==> config.mk <==
export PLATFORM = asap7
export DESIGN_NAME = pipe_hazard_ctrl_flat
export DESIGN_NICKNAME = d
export VERILOG_FILES = /design/src/rtl/pipe_hazard_ctrl_if.sv /design/src/rtl/pipe_hazard_ctrl.sv /design/src/flat_wrapper.sv
export SDC_FILE = /design/constraint.sdc
export NUM_CORES = 1
export LEC_CHECK = 0
export BUFFER_PORTS_ARGS = -buffer_cell BUFx2_ASAP7_75t_R
export CORE_AREA = 1 1 7.4 7.6
export CORNER = BC
export CTS_CLUSTER_DIAMETER = 10
export DETAILED_ROUTE_END_ITERATION = 7
export DIE_AREA = 0 0 8.4 8.6
export PLACE_DENSITY = 0.84
export SYNTH_ARGS = -nofsm -noshare
export SYNTH_HDL_FRONTEND = slang
export SYNTH_SLANG_ARGS = --single-unit
==> constraint.sdc <==
# times in ps, capacitances in fF
create_clock -name clk_i -period 380 [get_ports clk_i]
set_input_delay 19 -clock clk_i [delete_from_list [all_inputs] [get_ports clk_i]]
set_output_delay 19 -clock clk_i [all_outputs]
set_load 1 [all_outputs]
==> src/rtl/pipe_hazard_ctrl_if.sv <==
// Bundle of pipeline-control signals between the hazard sequencer and the datapath.
// The slave side (sequencer) samples hazard/branch/memory inputs and drives stall/flush controls.
interface pipe_hazard_ctrl_if #(
    parameter int CNT_W = 16
);
    logic [4:0]       id_rs_i;
    logic [4:0]       id_rt_i;
    logic             id_uses_rt_i;
    logic             ex_load_i;
    logic [4:0]       ex_rt_i;
    logic             branch_taken_i;
    // Memory handshake: dmem_req_i marks an access issued by MEM; the access is
    // complete in the cycle dmem_ack_i is high. Req and ack together complete at once.
    logic             dmem_req_i;
    logic             dmem_ack_i;
    logic             pc_write_o;
    logic             if_id_stall_o;
    logic             if_id_flush_o;
    logic             id_ex_stall_o;
    logic             id_ex_flush_o;
    logic             ex_mem_stall_o;
    logic             mem_wb_flush_o;
    logic             busy_o;
    logic             err_o;
    logic [CNT_W-1:0] stall_cnt_o;

    modport slave (
        input  id_rs_i, id_rt_i, id_uses_rt_i, ex_load_i, ex_rt_i,
               branch_taken_i, dmem_req_i, dmem_ack_i,
        output pc_write_o, if_id_stall_o, if_id_flush_o, id_ex_stall_o,
               id_ex_flush_o, ex_mem_stall_o, mem_wb_flush_o, busy_o,
               err_o, stall_cnt_o
    );

    modport master (
        output id_rs_i, id_rt_i, id_uses_rt_i, ex_load_i, ex_rt_i,
               branch_taken_i, dmem_req_i, dmem_ack_i,
        input  pc_write_o, if_id_stall_o, if_id_flush_o, id_ex_stall_o,
               id_ex_flush_o, ex_mem_stall_o, mem_wb_flush_o, busy_o,
               err_o, stall_cnt_o
    );
endinterface

==> src/rtl/pipe_hazard_ctrl.sv <==
// Stall/flush sequencer for a 5-stage pipeline: load-use bubbles, branch flush,
// full freeze during outstanding data-memory accesses, stall counter and timeout flag.
module pipe_hazard_ctrl #(
    parameter int MEM_TIMEOUT = 64,
    parameter int CNT_W       = 16
) (
    input  logic                  clk_i,
    input  logic                  rst_i,
    pipe_hazard_ctrl_if.slave     bus
);
    localparam int TW = $clog2(MEM_TIMEOUT + 1);

    typedef enum logic {
        RUN      = 1'b0,
        MEM_WAIT = 1'b1
    } state_t;

    state_t           state_q, state_d;
    logic [TW-1:0]    tmo_q, tmo_d;
    logic             err_q, err_d;
    logic [CNT_W-1:0] cnt_q, cnt_d;

    logic hz, mw, enter_wait;
    logic pc_write, if_id_stall, if_id_flush, id_ex_stall, id_ex_flush;
    logic ex_mem_stall, mem_wb_flush;

    assign hz = bus.ex_load_i && (bus.ex_rt_i != 5'd0) &&
                ((bus.ex_rt_i == bus.id_rs_i) ||
                 (bus.id_uses_rt_i && (bus.ex_rt_i == bus.id_rt_i)));
    assign enter_wait = (state_q == RUN) && bus.dmem_req_i && !bus.dmem_ack_i;
    assign mw = (state_q == MEM_WAIT) || enter_wait;

    always_ff @(posedge clk_i or negedge rst_i) begin
        if (!rst_i) begin
            state_q <= RUN;
        end else begin
            state_q <= state_d;
        end
    end

    // New requests while waiting are ignored: EX_MEM is frozen and still holds them.
    always_comb begin
        state_d = state_q;
        case (state_q)
            RUN:      if (enter_wait)     state_d = MEM_WAIT;
            MEM_WAIT: if (bus.dmem_ack_i) state_d = RUN;
            default:                      state_d = RUN;
        endcase
    end

    always_comb begin
        pc_write     = 1'b1;
        if_id_stall  = 1'b0;
        if_id_flush  = 1'b0;
        id_ex_stall  = 1'b0;
        id_ex_flush  = 1'b0;
        ex_mem_stall = 1'b0;
        mem_wb_flush = 1'b0;
        if (!rst_i) begin
            pc_write = 1'b0;
        end else if (mw) begin
            pc_write     = 1'b0;
            if_id_stall  = 1'b1;
            id_ex_stall  = 1'b1;
            ex_mem_stall = 1'b1;
            mem_wb_flush = 1'b1;
        end else if (hz) begin
            // The branch is left to re-resolve once the bubble has passed.
            pc_write    = 1'b0;
            if_id_stall = 1'b1;
            id_ex_flush = 1'b1;
        end else if (bus.branch_taken_i) begin
            if_id_flush = 1'b1;
        end
    end

    always_comb begin
        tmo_d = tmo_q;
        err_d = err_q;
        cnt_d = cnt_q;
        if (enter_wait) begin
            tmo_d = '0;
        end else if (state_q == MEM_WAIT) begin
            if (tmo_q != TW'(MEM_TIMEOUT)) tmo_d = tmo_q + TW'(1);
            if (tmo_d == TW'(MEM_TIMEOUT)) err_d = 1'b1;
        end
        if (!pc_write && (cnt_q != {CNT_W{1'b1}})) cnt_d = cnt_q + CNT_W'(1);
    end

    always_ff @(posedge clk_i or negedge rst_i) begin
        if (!rst_i) begin
            tmo_q <= '0;
            err_q <= 1'b0;
            cnt_q <= '0;
        end else begin
            tmo_q <= tmo_d;
            err_q <= err_d;
            cnt_q <= cnt_d;
        end
    end

    assign bus.pc_write_o     = pc_write;
    assign bus.if_id_stall_o  = if_id_stall;
    assign bus.if_id_flush_o  = if_id_flush;
    assign bus.id_ex_stall_o  = id_ex_stall;
    assign bus.id_ex_flush_o  = id_ex_flush;
    assign bus.ex_mem_stall_o = ex_mem_stall;
    assign bus.mem_wb_flush_o = mem_wb_flush;
    assign bus.busy_o         = (state_q == MEM_WAIT);
    assign bus.err_o          = err_q;
    assign bus.stall_cnt_o    = cnt_q;
endmodule

==> src/flat_wrapper.sv <==
// flat-port wrapper written by rule: the top's interface ports become plain ports
module pipe_hazard_ctrl_flat 
#(
    parameter int MEM_TIMEOUT = 64,
    parameter int CNT_W       = 16
)
  (clk_i, rst_i, bus_id_rs_i, bus_id_rt_i, bus_id_uses_rt_i, bus_ex_load_i, bus_ex_rt_i, bus_branch_taken_i, bus_dmem_req_i, bus_dmem_ack_i, bus_pc_write_o, bus_if_id_stall_o, bus_if_id_flush_o, bus_id_ex_stall_o, bus_id_ex_flush_o, bus_ex_mem_stall_o, bus_mem_wb_flush_o, bus_busy_o, bus_err_o, bus_stall_cnt_o);
  pipe_hazard_ctrl_if #(.CNT_W(CNT_W)) bus_i ();
  input  logic clk_i;
  input  logic rst_i;
  input wire logic [$bits(bus_i.id_rs_i)-1:0] bus_id_rs_i;
  input wire logic [$bits(bus_i.id_rt_i)-1:0] bus_id_rt_i;
  input wire logic [$bits(bus_i.id_uses_rt_i)-1:0] bus_id_uses_rt_i;
  input wire logic [$bits(bus_i.ex_load_i)-1:0] bus_ex_load_i;
  input wire logic [$bits(bus_i.ex_rt_i)-1:0] bus_ex_rt_i;
  input wire logic [$bits(bus_i.branch_taken_i)-1:0] bus_branch_taken_i;
  input wire logic [$bits(bus_i.dmem_req_i)-1:0] bus_dmem_req_i;
  input wire logic [$bits(bus_i.dmem_ack_i)-1:0] bus_dmem_ack_i;
  output wire logic [$bits(bus_i.pc_write_o)-1:0] bus_pc_write_o;
  output wire logic [$bits(bus_i.if_id_stall_o)-1:0] bus_if_id_stall_o;
  output wire logic [$bits(bus_i.if_id_flush_o)-1:0] bus_if_id_flush_o;
  output wire logic [$bits(bus_i.id_ex_stall_o)-1:0] bus_id_ex_stall_o;
  output wire logic [$bits(bus_i.id_ex_flush_o)-1:0] bus_id_ex_flush_o;
  output wire logic [$bits(bus_i.ex_mem_stall_o)-1:0] bus_ex_mem_stall_o;
  output wire logic [$bits(bus_i.mem_wb_flush_o)-1:0] bus_mem_wb_flush_o;
  output wire logic [$bits(bus_i.busy_o)-1:0] bus_busy_o;
  output wire logic [$bits(bus_i.err_o)-1:0] bus_err_o;
  output wire logic [$bits(bus_i.stall_cnt_o)-1:0] bus_stall_cnt_o;
  assign bus_i.id_rs_i = bus_id_rs_i;
  assign bus_i.id_rt_i = bus_id_rt_i;
  assign bus_i.id_uses_rt_i = bus_id_uses_rt_i;
  assign bus_i.ex_load_i = bus_ex_load_i;
  assign bus_i.ex_rt_i = bus_ex_rt_i;
  assign bus_i.branch_taken_i = bus_branch_taken_i;
  assign bus_i.dmem_req_i = bus_dmem_req_i;
  assign bus_i.dmem_ack_i = bus_dmem_ack_i;
  assign bus_pc_write_o = bus_i.pc_write_o;
  assign bus_if_id_stall_o = bus_i.if_id_stall_o;
  assign bus_if_id_flush_o = bus_i.if_id_flush_o;
  assign bus_id_ex_stall_o = bus_i.id_ex_stall_o;
  assign bus_id_ex_flush_o = bus_i.id_ex_flush_o;
  assign bus_ex_mem_stall_o = bus_i.ex_mem_stall_o;
  assign bus_mem_wb_flush_o = bus_i.mem_wb_flush_o;
  assign bus_busy_o = bus_i.busy_o;
  assign bus_err_o = bus_i.err_o;
  assign bus_stall_cnt_o = bus_i.stall_cnt_o;
  pipe_hazard_ctrl #(.MEM_TIMEOUT(MEM_TIMEOUT), .CNT_W(CNT_W)) u_core (.clk_i(clk_i), .rst_i(rst_i), .bus(bus_i));
endmodule
==> out/results.tsv, run 1 <==
metric	value	unit
Slew @ Worst Pin	92.7	ps
Cell variety after synth	32	
vias in the first global route	1501	
CTS tree	done	
I/O Buffers	46	
worst-path cell chain	INVx1, AO21x1, OA33x2, NAND2x2, OR5x1, XNOR2x2	
Max Clock Freq	3620	MHz
fin crit period	276	ps
YS warnings	1	
post-CTS resize count	0	
HPWL after detailed placement	326	um
Leak	0.0153	uW
I/O pin count	47	
Synth async-reset ratio	1.00	
Rel. slew slack	0.710	
Worst VDD drop	0.00268	V
Final Cell Area	28.3	um^2
worst reg2reg path endpoint	u_core.bus.stall_cnt_o[12]$_DFFE_PN0P_	
FF-to-FF Start	u_core.bus.busy_o$_DFF_PN0_	
DRC violations left	0	
first-pass GRT wire length	637	um
Worst R2R Path Depth	6	
register area share after synthesis	0.417	
critical path arrival	301	ps
FF+latch count, synth	25	
Global Route Usage Sum	0.0692	
CP Launch Type	flip-flop	
total setup buffers inserted after CTS	0	
CP endpoint kind	flip-flop	
Max FO, Critical Path	14	
clock sinks	25	
diode count	0	
chip width	8.40	um
Pwr Density	10500	nW/um^2
commonest non-fill, non-tap cells in the layout	51 x BUFx2, 25 x DFFASRHQNx1, 25 x TIEHIx1, 23 x INVx1, 17 x XNOR2x2	
max-slew violations	0	
WP data required	405	ps
R2R setup slack	104	ps
initial core utilization	0.551	
setup tns final	0	ps
final setup fails	0	
Nets	242	
final estimated routing congestion in global placement	0.523	
Synth Flop Type	DFFASRHQNx1	
fillers	217	
GRT overflow	0	
clock latency on the worst-skew pair	37	ps
die height	8.60	um
Routed Antenna Nets	0	
H-tree levels	1	
first-iteration detailed-routing DRC count	36	
max cap viols	0	
RSZ-0062 raised after global routing	false	
clk slew on worst S/H paths	32	ps
hold buffers post-CTS	2	
commonest non-fill, non-tap cell in the layout	BUFx2	
vias	1573	
maximum number of pins on one net before global-route repair	30	
final hold viol count	0	
root buffer cell	BUFx2	
Syn Area/Cell	0.152	um^2
Core Area	41.3	um^2
Reg area	9.48	um^2
TritonRoute pass-1 iters	3	
Die Area	72.2	um^2
critical path's largest stage delay	62	ps
Hold Path Class	input port to asynchronous set/reset pin	
area added between synthesis and finish	24.6	%
row count	24	
Post-Syn Area	22.7	um^2
wirelength, routed	392	um
Bufs on Longest Clock Path	2	
slowest stage cell on the critical path	DFFASRHQNx1	
Num CTS Buffers	3	
fin crit share	0.726	
Setup Skew	4.09	ps
routed len/inst	1.47	um
status	completed	
vias per cell	5.89	
Placed Area	27.7	um^2
Multi-input gate area	11.4	um^2
CP Class	flip-flop to flip-flop	
share of layout cells above drive strength 1	0.438	
Syn Inst Count	150	
cell type report:
type / count / area share
Tap cell: 48 / 0.0494
Timing Repair Buffer: 48 / 0.123
Sequential cell: 25 / 0.334
Clock buffer: 4 / 0.0159
Tie cell: 25 / 0.0386
Inverter: 23 / 0.0355
Multi-Input combinational cell: 94 / 0.403
cells in the mapped netlist (all sizes together), types with 2 or more instances:
cell type,number,area (um^2)
AND3,4,0.350
OA21,8,0.816
OR4,10,1.05
NAND2,5,0.496
DFFASRHQN,25,9.48
INV,23,1.01
AND2,5,0.437
OR5,3,0.365
OR2,2,0.204
XNOR2,21,3.43
AO21,10,0.875
NOR2,4,0.350
AND4,3,0.321
OAI21,7,0.816
BUF,7,0.802
OR3,3,0.394
AOI21,2,0.233
AO211,2,0.467
sequential cells by signal, indices dropped and copies added, names as in the netlist:
register / cells
u_core.bus.busy_o: 1
u_core.bus.err_o: 1
u_core.bus.stall_cnt_o: 16
u_core.tmo_q: 7
stage by stage:
| step | setup WS [ps] | std cells | util | hold slack [ps] | power (uW) |
|---|---|---|---|---|---|
| floorplan | 141 | 174 | - | 2.10 | 211 |
| global placement | 113 | 261 | 0.672 | 35.8 | 239 |
| detailed placement | 110 | 261 | 0.672 | 35.6 | 241 |
| CTS | 106 | 267 | 0.686 | 1.84 | 299 |
| global route | 95.9 | 267 | 0.686 | 2.02 | 307 |
| finish | 104 | 267 | 0.686 | 1.10 | 296 |
worst max-delay path: cells and delay by family (launching register included):
kind | cells | cell delay (ps)
AOI/OAI and AO/OA | 2 | 82
DFF | 1 | 62
and+or+nand+nor | 2 | 52
buffers and inverters | 1 | 41
xor gates and xnor gates | 1 | 21
metal layers:
metal / up-vias / wire length [um] / track usage
M6: 0 / 0 / 0
M1: 612 / - / -
M2: 856 / 131 / 0.137
M4: 20 / 50 / 0.0373
M3: 85 / 194 / 0.136
M5: 0 / 15 / 0.0298
M7: - / 0 / 0
worst max path at each step:
stage,startpoint,endpoint,depth (start not counted)
floorplan,u_core.bus.stall_cnt_o[1]$_DFFE_PN0P_,u_core.bus.stall_cnt_o[11]$_DFFE_PN0P_,7
global placement,u_core.bus.busy_o$_DFF_PN0_,u_core.bus.stall_cnt_o[12]$_DFFE_PN0P_,6
detailed placement,u_core.bus.busy_o$_DFF_PN0_,u_core.bus.stall_cnt_o[4]$_DFFE_PN0P_,6
CTS,u_core.bus.busy_o$_DFF_PN0_,u_core.bus.stall_cnt_o[12]$_DFFE_PN0P_,6
global route,u_core.bus.busy_o$_DFF_PN0_,u_core.bus.stall_cnt_o[12]$_DFFE_PN0P_,6
finish,u_core.bus.busy_o$_DFF_PN0_,u_core.bus.stall_cnt_o[12]$_DFFE_PN0P_,6
report_power, final:
| group | leakage, uW | total (uW) | internal [uW] | switching, uW |
|---|---|---|---|---|
| clock | 0.000359 | 58.5 | 28.7 | 29.8 |
| sequential | 0.00279 | 125 | 103 | 22.3 |
| combinational | 0.0121 | 113 | 63.8 | 48.8 |
| total | 0.0153 | 296 | 195 | 101 |
cells by family after synthesis:
group | synth area share
DFF | 0.417
xor gates and xnor gates | 0.151
AOI/OAI and AO/OA | 0.159
and+or+nand+nor | 0.192
buffers and inverters | 0.0795
other | 0.00192
(Power assumes the default switching activity.)
==> inputs of run 2 (changes only) <==
--- a/config.mk
+++ b/config.mk
@@ -6,12 +6,12 @@
 export NUM_CORES = 1
 export LEC_CHECK = 0
 export BUFFER_PORTS_ARGS = -buffer_cell BUFx2_ASAP7_75t_R
-export CORE_AREA = 1 1 7.4 7.6
+export CORE_AREA = 1 1 8 8.2
 export CORNER = BC
 export CTS_CLUSTER_DIAMETER = 10
 export DETAILED_ROUTE_END_ITERATION = 7
-export DIE_AREA = 0 0 8.4 8.6
-export PLACE_DENSITY = 0.84
+export DIE_AREA = 0 0 9 9.2
+export PLACE_DENSITY = 0.75
 export SYNTH_ARGS = -nofsm -noshare
 export SYNTH_HDL_FRONTEND = slang
 export SYNTH_SLANG_ARGS = --single-unit
==> constraint.sdc (replaced) <==
# times in ps, capacitances in fF
create_clock -name clk_i -period 240 [get_ports clk_i]
set_input_delay 12 -clock clk_i [delete_from_list [all_inputs] [get_ports clk_i]]
set_output_delay 12 -clock clk_i [all_outputs]
set_load 1 [all_outputs]
==> run 2 against run 1 <==
  * The flow now finishes with violations (hold timing)
  * Clock-buffer cell count unchanged
  * Final area grew 5.3%
  * Sequential share of layout area decreased by 1.7 points
  * Critical path depth stayed put
  * Clock power is 61% higher
  * Flip-flop and latch count did not move
  * Wire length shrank 1.0%
  * Sequential power is 50% higher
  * Largest cell class unchanged
  * Highest routed layer unchanged
==> out/results.tsv, run 2 (same netlist as run 1, synthesis figures left out) <==
metric	value	unit	change
maximum number of pins on one net before global-route repair	29		-3.3%
Num CTS Buffers	3		unchanged
I/O Buffers	46		unchanged
max cap viols	0		unchanged
highest routed layer	M5		
Slew @ Worst Pin	62.8	ps	-29.9 ps
status	complete, but fails checks		
final hold viol count	2		+2
GRT overflow	0		unchanged
wl on M2	138	um	+5.3%
fin crit period	233	ps	-42.6 ps
row count	26		+8.3%
fillers	290		+34%
routed len/inst	1.35	um	-7.9%
Max FO, Critical Path	12		-2
Nets	258		+6.6%
CTS tree	done		
Final Total Pwr	497	uW	+68%
first-pass GRT wire length	664	um	+4.2%
clock latency on the worst-skew pair	37	ps	about the same
vias in the first global route	1564		+4.2%
Setup Skew	3.65	ps	-0.441 ps
initial core utilization	0.465		-0.0857
max reg flops	16		unchanged
M3 Routed Length	182	um	-6.2%
Pwr Density	16700	nW/um^2	+59%
fin crit share	0.973		+0.246
I/O pin count	47		unchanged
failing checks	hold timing		
chip width	9	um	+7.1%
root buffer cell	BUFx2		
TritonRoute pass-1 iters	2		-1
commonest non-fill, non-tap cell in the layout	BUFx2		
Leak	0.0166	uW	+8.7%
Worst VDD drop	0.00369	V	+38%
commonest non-fill, non-tap cells in the layout	52 x BUFx2, 25 x DFFASRHQNx1, 25 x TIEHIx1, 23 x INVx1, 17 x XNOR2x2		
HPWL after detailed placement	323	um	-0.83%
WP data required	268	ps	-137 ps
vias	1626		+3.4%
H-tree levels	1		unchanged
Max Clock Freq	4280	MHz	+18%
Routed Antenna Nets	0		unchanged
setup tns final	0	ps	unchanged
CP endpoint kind	flip-flop		
Bufs on Longest Clock Path	2		unchanged
DRC violations left	0		unchanged
critical path arrival	261	ps	-40 ps
final estimated routing congestion in global placement	0.543		+3.8%
Routed M4 length	52	um	+4.0%
first-iteration detailed-routing DRC count	25		-31%
R2R setup slack	7	ps	-97 ps
hold_ws	-0.382	ps	-1.48 ps
clk slew on worst S/H paths	32	ps	about the same
share of layout cells above drive strength 1	0.477		+0.0382
Global Route Usage Sum	0.0609		-0.00836
Hold Path Class	input port to asynchronous set/reset pin		
vias per cell	5.67		-3.8%
clock sinks	25		unchanged
diode count	0		unchanged
CP Launch Type	flip-flop		
final setup fails	0		unchanged
Core Area	48.9	um^2	+18%
wirelength, routed	388	um	-1.0%
Rel. slew slack	0.804		+0.0935
max-slew violations	0		unchanged
die height	9.20	um	+7.0%
area added between synthesis and finish	31.2	%	
RSZ-0062 raised after global routing	false		
CP Class	flip-flop to flip-flop		
Die Area	82.8	um^2	+15%
[run 2: cell count changes in the layout (fill, tap and decap cells not counted), sizes merged]
cell | before | now
BUF | 52 | 68
[run 2: what timing repair did]
item / CTS / global route
hold buffers: 3 / 0
resized for setup: 0 / 0
setup buffers: 0 / 0
hold endpoints to repair: 26 / 0
[run 2: area by class of cell]
type / count / area (um^2) / share of cell area
clock buffer: 4 / 0.452 / 0.0151
inverter: 23 / 1.01 / 0.0337
timing repair buffer: 64 / 4.88 / 0.164
multi-input combinational: 94 / 11.4 / 0.383
sequential: 25 / 9.48 / 0.318
tie: 25 / 1.09 / 0.0366
tap: 52 / 1.52 / 0.0508
[run 2: final timing paths]
kind	startpoint	end	depth (start not counted)
worst max-delay path	u_core.bus.stall_cnt_o[3]$_DFFE_PN0P_	u_core.bus.stall_cnt_o[12]$_DFFE_PN0P_	6
min in group clk_i	bus_dmem_ack_i	u_core.bus.busy_o$_DFF_PN0_	4
max in group asynchronous	rst_i	u_core.bus.stall_cnt_o[6]$_DFFE_PN0P_	3
worst min-delay path	rst_i	u_core.tmo_q[4]$_DFFE_PN0P_	3
worst max register to register	u_core.bus.stall_cnt_o[3]$_DFFE_PN0P_	u_core.bus.stall_cnt_o[12]$_DFFE_PN0P_	6
worst min register to register	u_core.bus.stall_cnt_o[15]$_DFFE_PN0P_	u_core.bus.stall_cnt_o[15]$_DFFE_PN0P_	1
[run 2: layer usage]
layer  vias up  global-route usage
M7           -                   0
M6           0                   0
M5           0              0.0208
M4          20              0.0332
M3         102               0.118
M2         861               0.127
M1         643                   -
[run 2: worst max-delay path: stages, from the launching register on]
cell	delay (ps)
DFFASRHQNx1	50
OR5x2	41
OR4x1	29
OA33x2	31
NAND2x2	22
OR5x1	26
XNOR2x2	21
[run 2: power by group]
group	switching, uW	internal (uW)	total (uW)
logic	94.2	122	217
registers	23.7	163	187
clock network	48.5	45.5	94.0
total	166	331	497
[run 2: stage by stage]
stage | std cells | hold WS (ps) | instance area (um^2) | utilization | setup WS, ps
2_1_floorplan | 174 | -4.90 | 23.8 | - | 1.35
5_1_grt | 287 | 1.04 | 29.8 | 0.610 | 2.33
3_5_place_dp | 280 | 32.6 | 29.2 | 0.597 | 11.6
3_3_place_gp | 280 | 31.6 | 29.2 | 0.597 | 15.2
4_1_cts | 287 | 1.50 | 29.8 | 0.610 | 9.09
6_report | 287 | -0.382 | 29.8 | 0.610 | 6.53
==> inputs of run 3 (changes only) <==
--- a/config.mk
+++ b/config.mk
@@ -5,7 +5,7 @@
 export SDC_FILE = /design/constraint.sdc
 export NUM_CORES = 1
 export LEC_CHECK = 0
-export BUFFER_PORTS_ARGS = -buffer_cell BUFx2_ASAP7_75t_R
+export BUFFER_PORTS_ARGS = -buffer_cell BUFx4_ASAP7_75t_R
 export CORE_AREA = 1 1 8 8.2
 export CORNER = BC
 export CTS_CLUSTER_DIAMETER = 10
==> run 3 against run 2 <==
  * The flow now finishes without violations
  * Die area unchanged
  * Global-route usage increased by 0.19 points
  * Clock-buffer cell count unchanged
  * Clock power is 28% lower
  * Non-clock buffer count up 1
==> out/results.tsv, run 3 (same netlist as run 1, synthesis figures left out) <==
metric	value	unit	change
setup tns final	0	ps	unchanged
post-CTS resize count	0		unchanged
HPWL after detailed placement	348	um	+7.6%
fin crit period	230	ps	-3.36 ps
Hold Path Class	input port to asynchronous set/reset pin		
vias per cell	5.76		+1.7%
R2R setup slack	10	ps	+3 ps
Max Clock Freq	4350	MHz	+1.5%
clk slew on worst S/H paths	31	ps	-2 ps
diode count	0		unchanged
Die Area	82.8	um^2	unchanged
final setup fails	0		unchanged
vias	1659		+2.0%
CP Launch Type	flip-flop		
Nets	259		+0.39%
WP data required	266	ps	about the same
RSZ-0062 raised after global routing	false		
Routed Antenna Nets	0		unchanged
final estimated routing congestion in global placement	0.545		+0.31%
critical path arrival	257	ps	-5 ps
routed len/inst	1.42	um	+4.8%
vias in the first global route	1536		-1.8%
Max FO, Critical Path	12		unchanged
share of layout cells above drive strength 1	0.479		+0.00222
clock latency on the worst-skew pair	36	ps	about the same
commonest non-fill, non-tap cell in the layout	BUFx4		
final hold viol count	0		-2
DRC violations left	0		unchanged
Worst R2R Path Depth	6		unchanged
H-tree levels	1		unchanged
Slew @ Worst Pin	63.8	ps	+0.997 ps
Worst VDD drop	0.00348	V	-5.7%
clock sinks	25		unchanged
TritonRoute pass-1 iters	2		unchanged
wirelength, routed	408	um	+5.2%
CTS tree	done		
Rel. slew slack	0.801		-0.00312
root buffer cell	BUFx2		
Bufs on Longest Clock Path	2		unchanged
Global Route Usage Sum	0.0628		+0.00192
initial core utilization	0.465		unchanged
Pwr Density	16000	nW/um^2	-3.9%
first-pass GRT wire length	680	um	+2.4%
max reg flops	16		unchanged
Final Total Pwr	498	uW	+0.23%
GRT overflow	0		unchanged
Num CTS Buffers	3		unchanged
first-iteration detailed-routing DRC count	20		-20%
max-slew violations	0		unchanged
commonest non-fill, non-tap cells in the layout	46 x BUFx4, 25 x DFFASRHQNx1, 25 x TIEHIx1, 23 x INVx1, 17 x XNOR2x2		
max cap viols	0		unchanged
chip width	9	um	unchanged
die height	9.20	um	unchanged
FF-to-FF Start	u_core.bus.stall_cnt_o[3]$_DFFE_PN0P_		
status	completed		
I/O Buffers	46		unchanged
area added between synthesis and finish	36.8	%	
CP endpoint kind	flip-flop		
fin crit share	0.959		-0.0140
hold_ws	3.57	ps	+3.95 ps
Leak	0.0183	uW	+9.9%
worst reg2reg path endpoint	u_core.bus.stall_cnt_o[12]$_DFFE_PN0P_		
maximum number of pins on one net before global-route repair	29		unchanged
I/O pin count	47		unchanged
Setup Skew	4.03	ps	+0.387 ps
row count	26		unchanged
CP Class	flip-flop to flip-flop		
Core Area	48.9	um^2	unchanged
run 3: report_power, final:
part | internal (uW) | switching, uW
clock | 22.4 | 45.2
sequential | 163 | 21.8
combinational | 149 | 97.4
run 3: metal layers:
| metal | GRT usage | wire length (um) | part of all wire | up-vias |
|---|---|---|---|---|
| M2 | 0.133 | 138 | 0.34 | 899 |
| M5 | 0.0173 | 11 | 0.027 | 0 |
| M6 | 0 | 0 | 0 | 0 |
| M4 | 0.0342 | 50 | 0.12 | 19 |
| M7 | 0 | 0 | 0 | - |
| M3 | 0.124 | 207 | 0.51 | 97 |
| M1 | - | - | - | 644 |
run 3: what timing repair did:
item	in CTS	in global routing
setup buffers	0	0
endpoints found under the setup margin	0	0
endpoints found under the hold margin	26	1
hold buffers	2	1
run 3: final cells by class:
cell class / instances / area, um^2
fill: 265 / 17.8
multi-input combinational: 94 / 11.4
sequential: 25 / 9.48
timing repair buffer: 65 / 6.31
tap: 52 / 1.52
tie: 25 / 1.09
inverter: 23 / 1.01
clock buffer: 4 / 0.292
run 3: worst max-delay path, stage by stage, from the launching register on:
cell         delay [ps]
DFFASRHQNx1          50
OR5x2                41
OR4x1                28
OA33x2               31
NAND2x2              23
OR5x1                25
XNOR2x2              21
run 3: how the worst max path moves through the flow:
stage                                          start                                     end
2_1_floorplan  u_core.bus.stall_cnt_o[1]$_DFFE_PN0P_  u_core.bus.stall_cnt_o[11]$_DFFE_PN0P_
3_3_place_gp   u_core.bus.stall_cnt_o[3]$_DFFE_PN0P_  u_core.bus.stall_cnt_o[12]$_DFFE_PN0P_
5_1_grt        u_core.bus.stall_cnt_o[3]$_DFFE_PN0P_   u_core.bus.stall_cnt_o[4]$_DFFE_PN0P_
6_report       u_core.bus.stall_cnt_o[3]$_DFFE_PN0P_  u_core.bus.stall_cnt_o[12]$_DFFE_PN0P_
3_5_place_dp   u_core.bus.stall_cnt_o[3]$_DFFE_PN0P_  u_core.bus.stall_cnt_o[12]$_DFFE_PN0P_
4_1_cts        u_core.bus.stall_cnt_o[3]$_DFFE_PN0P_  u_core.bus.stall_cnt_o[12]$_DFFE_PN0P_
run 3: metrics by stage:
step | worst slack (ps) | utilization | instances | instance area, um^2
floorplan | 1.35 | - | 174 | 23.8
global placement | 15.6 | 0.626 | 281 | 30.6
detailed placement | 13.8 | 0.626 | 281 | 30.6
CTS | 11.2 | 0.635 | 287 | 31.0
global route | 4.63 | 0.636 | 288 | 31.1
finish | 9.90 | 0.636 | 288 | 31.1
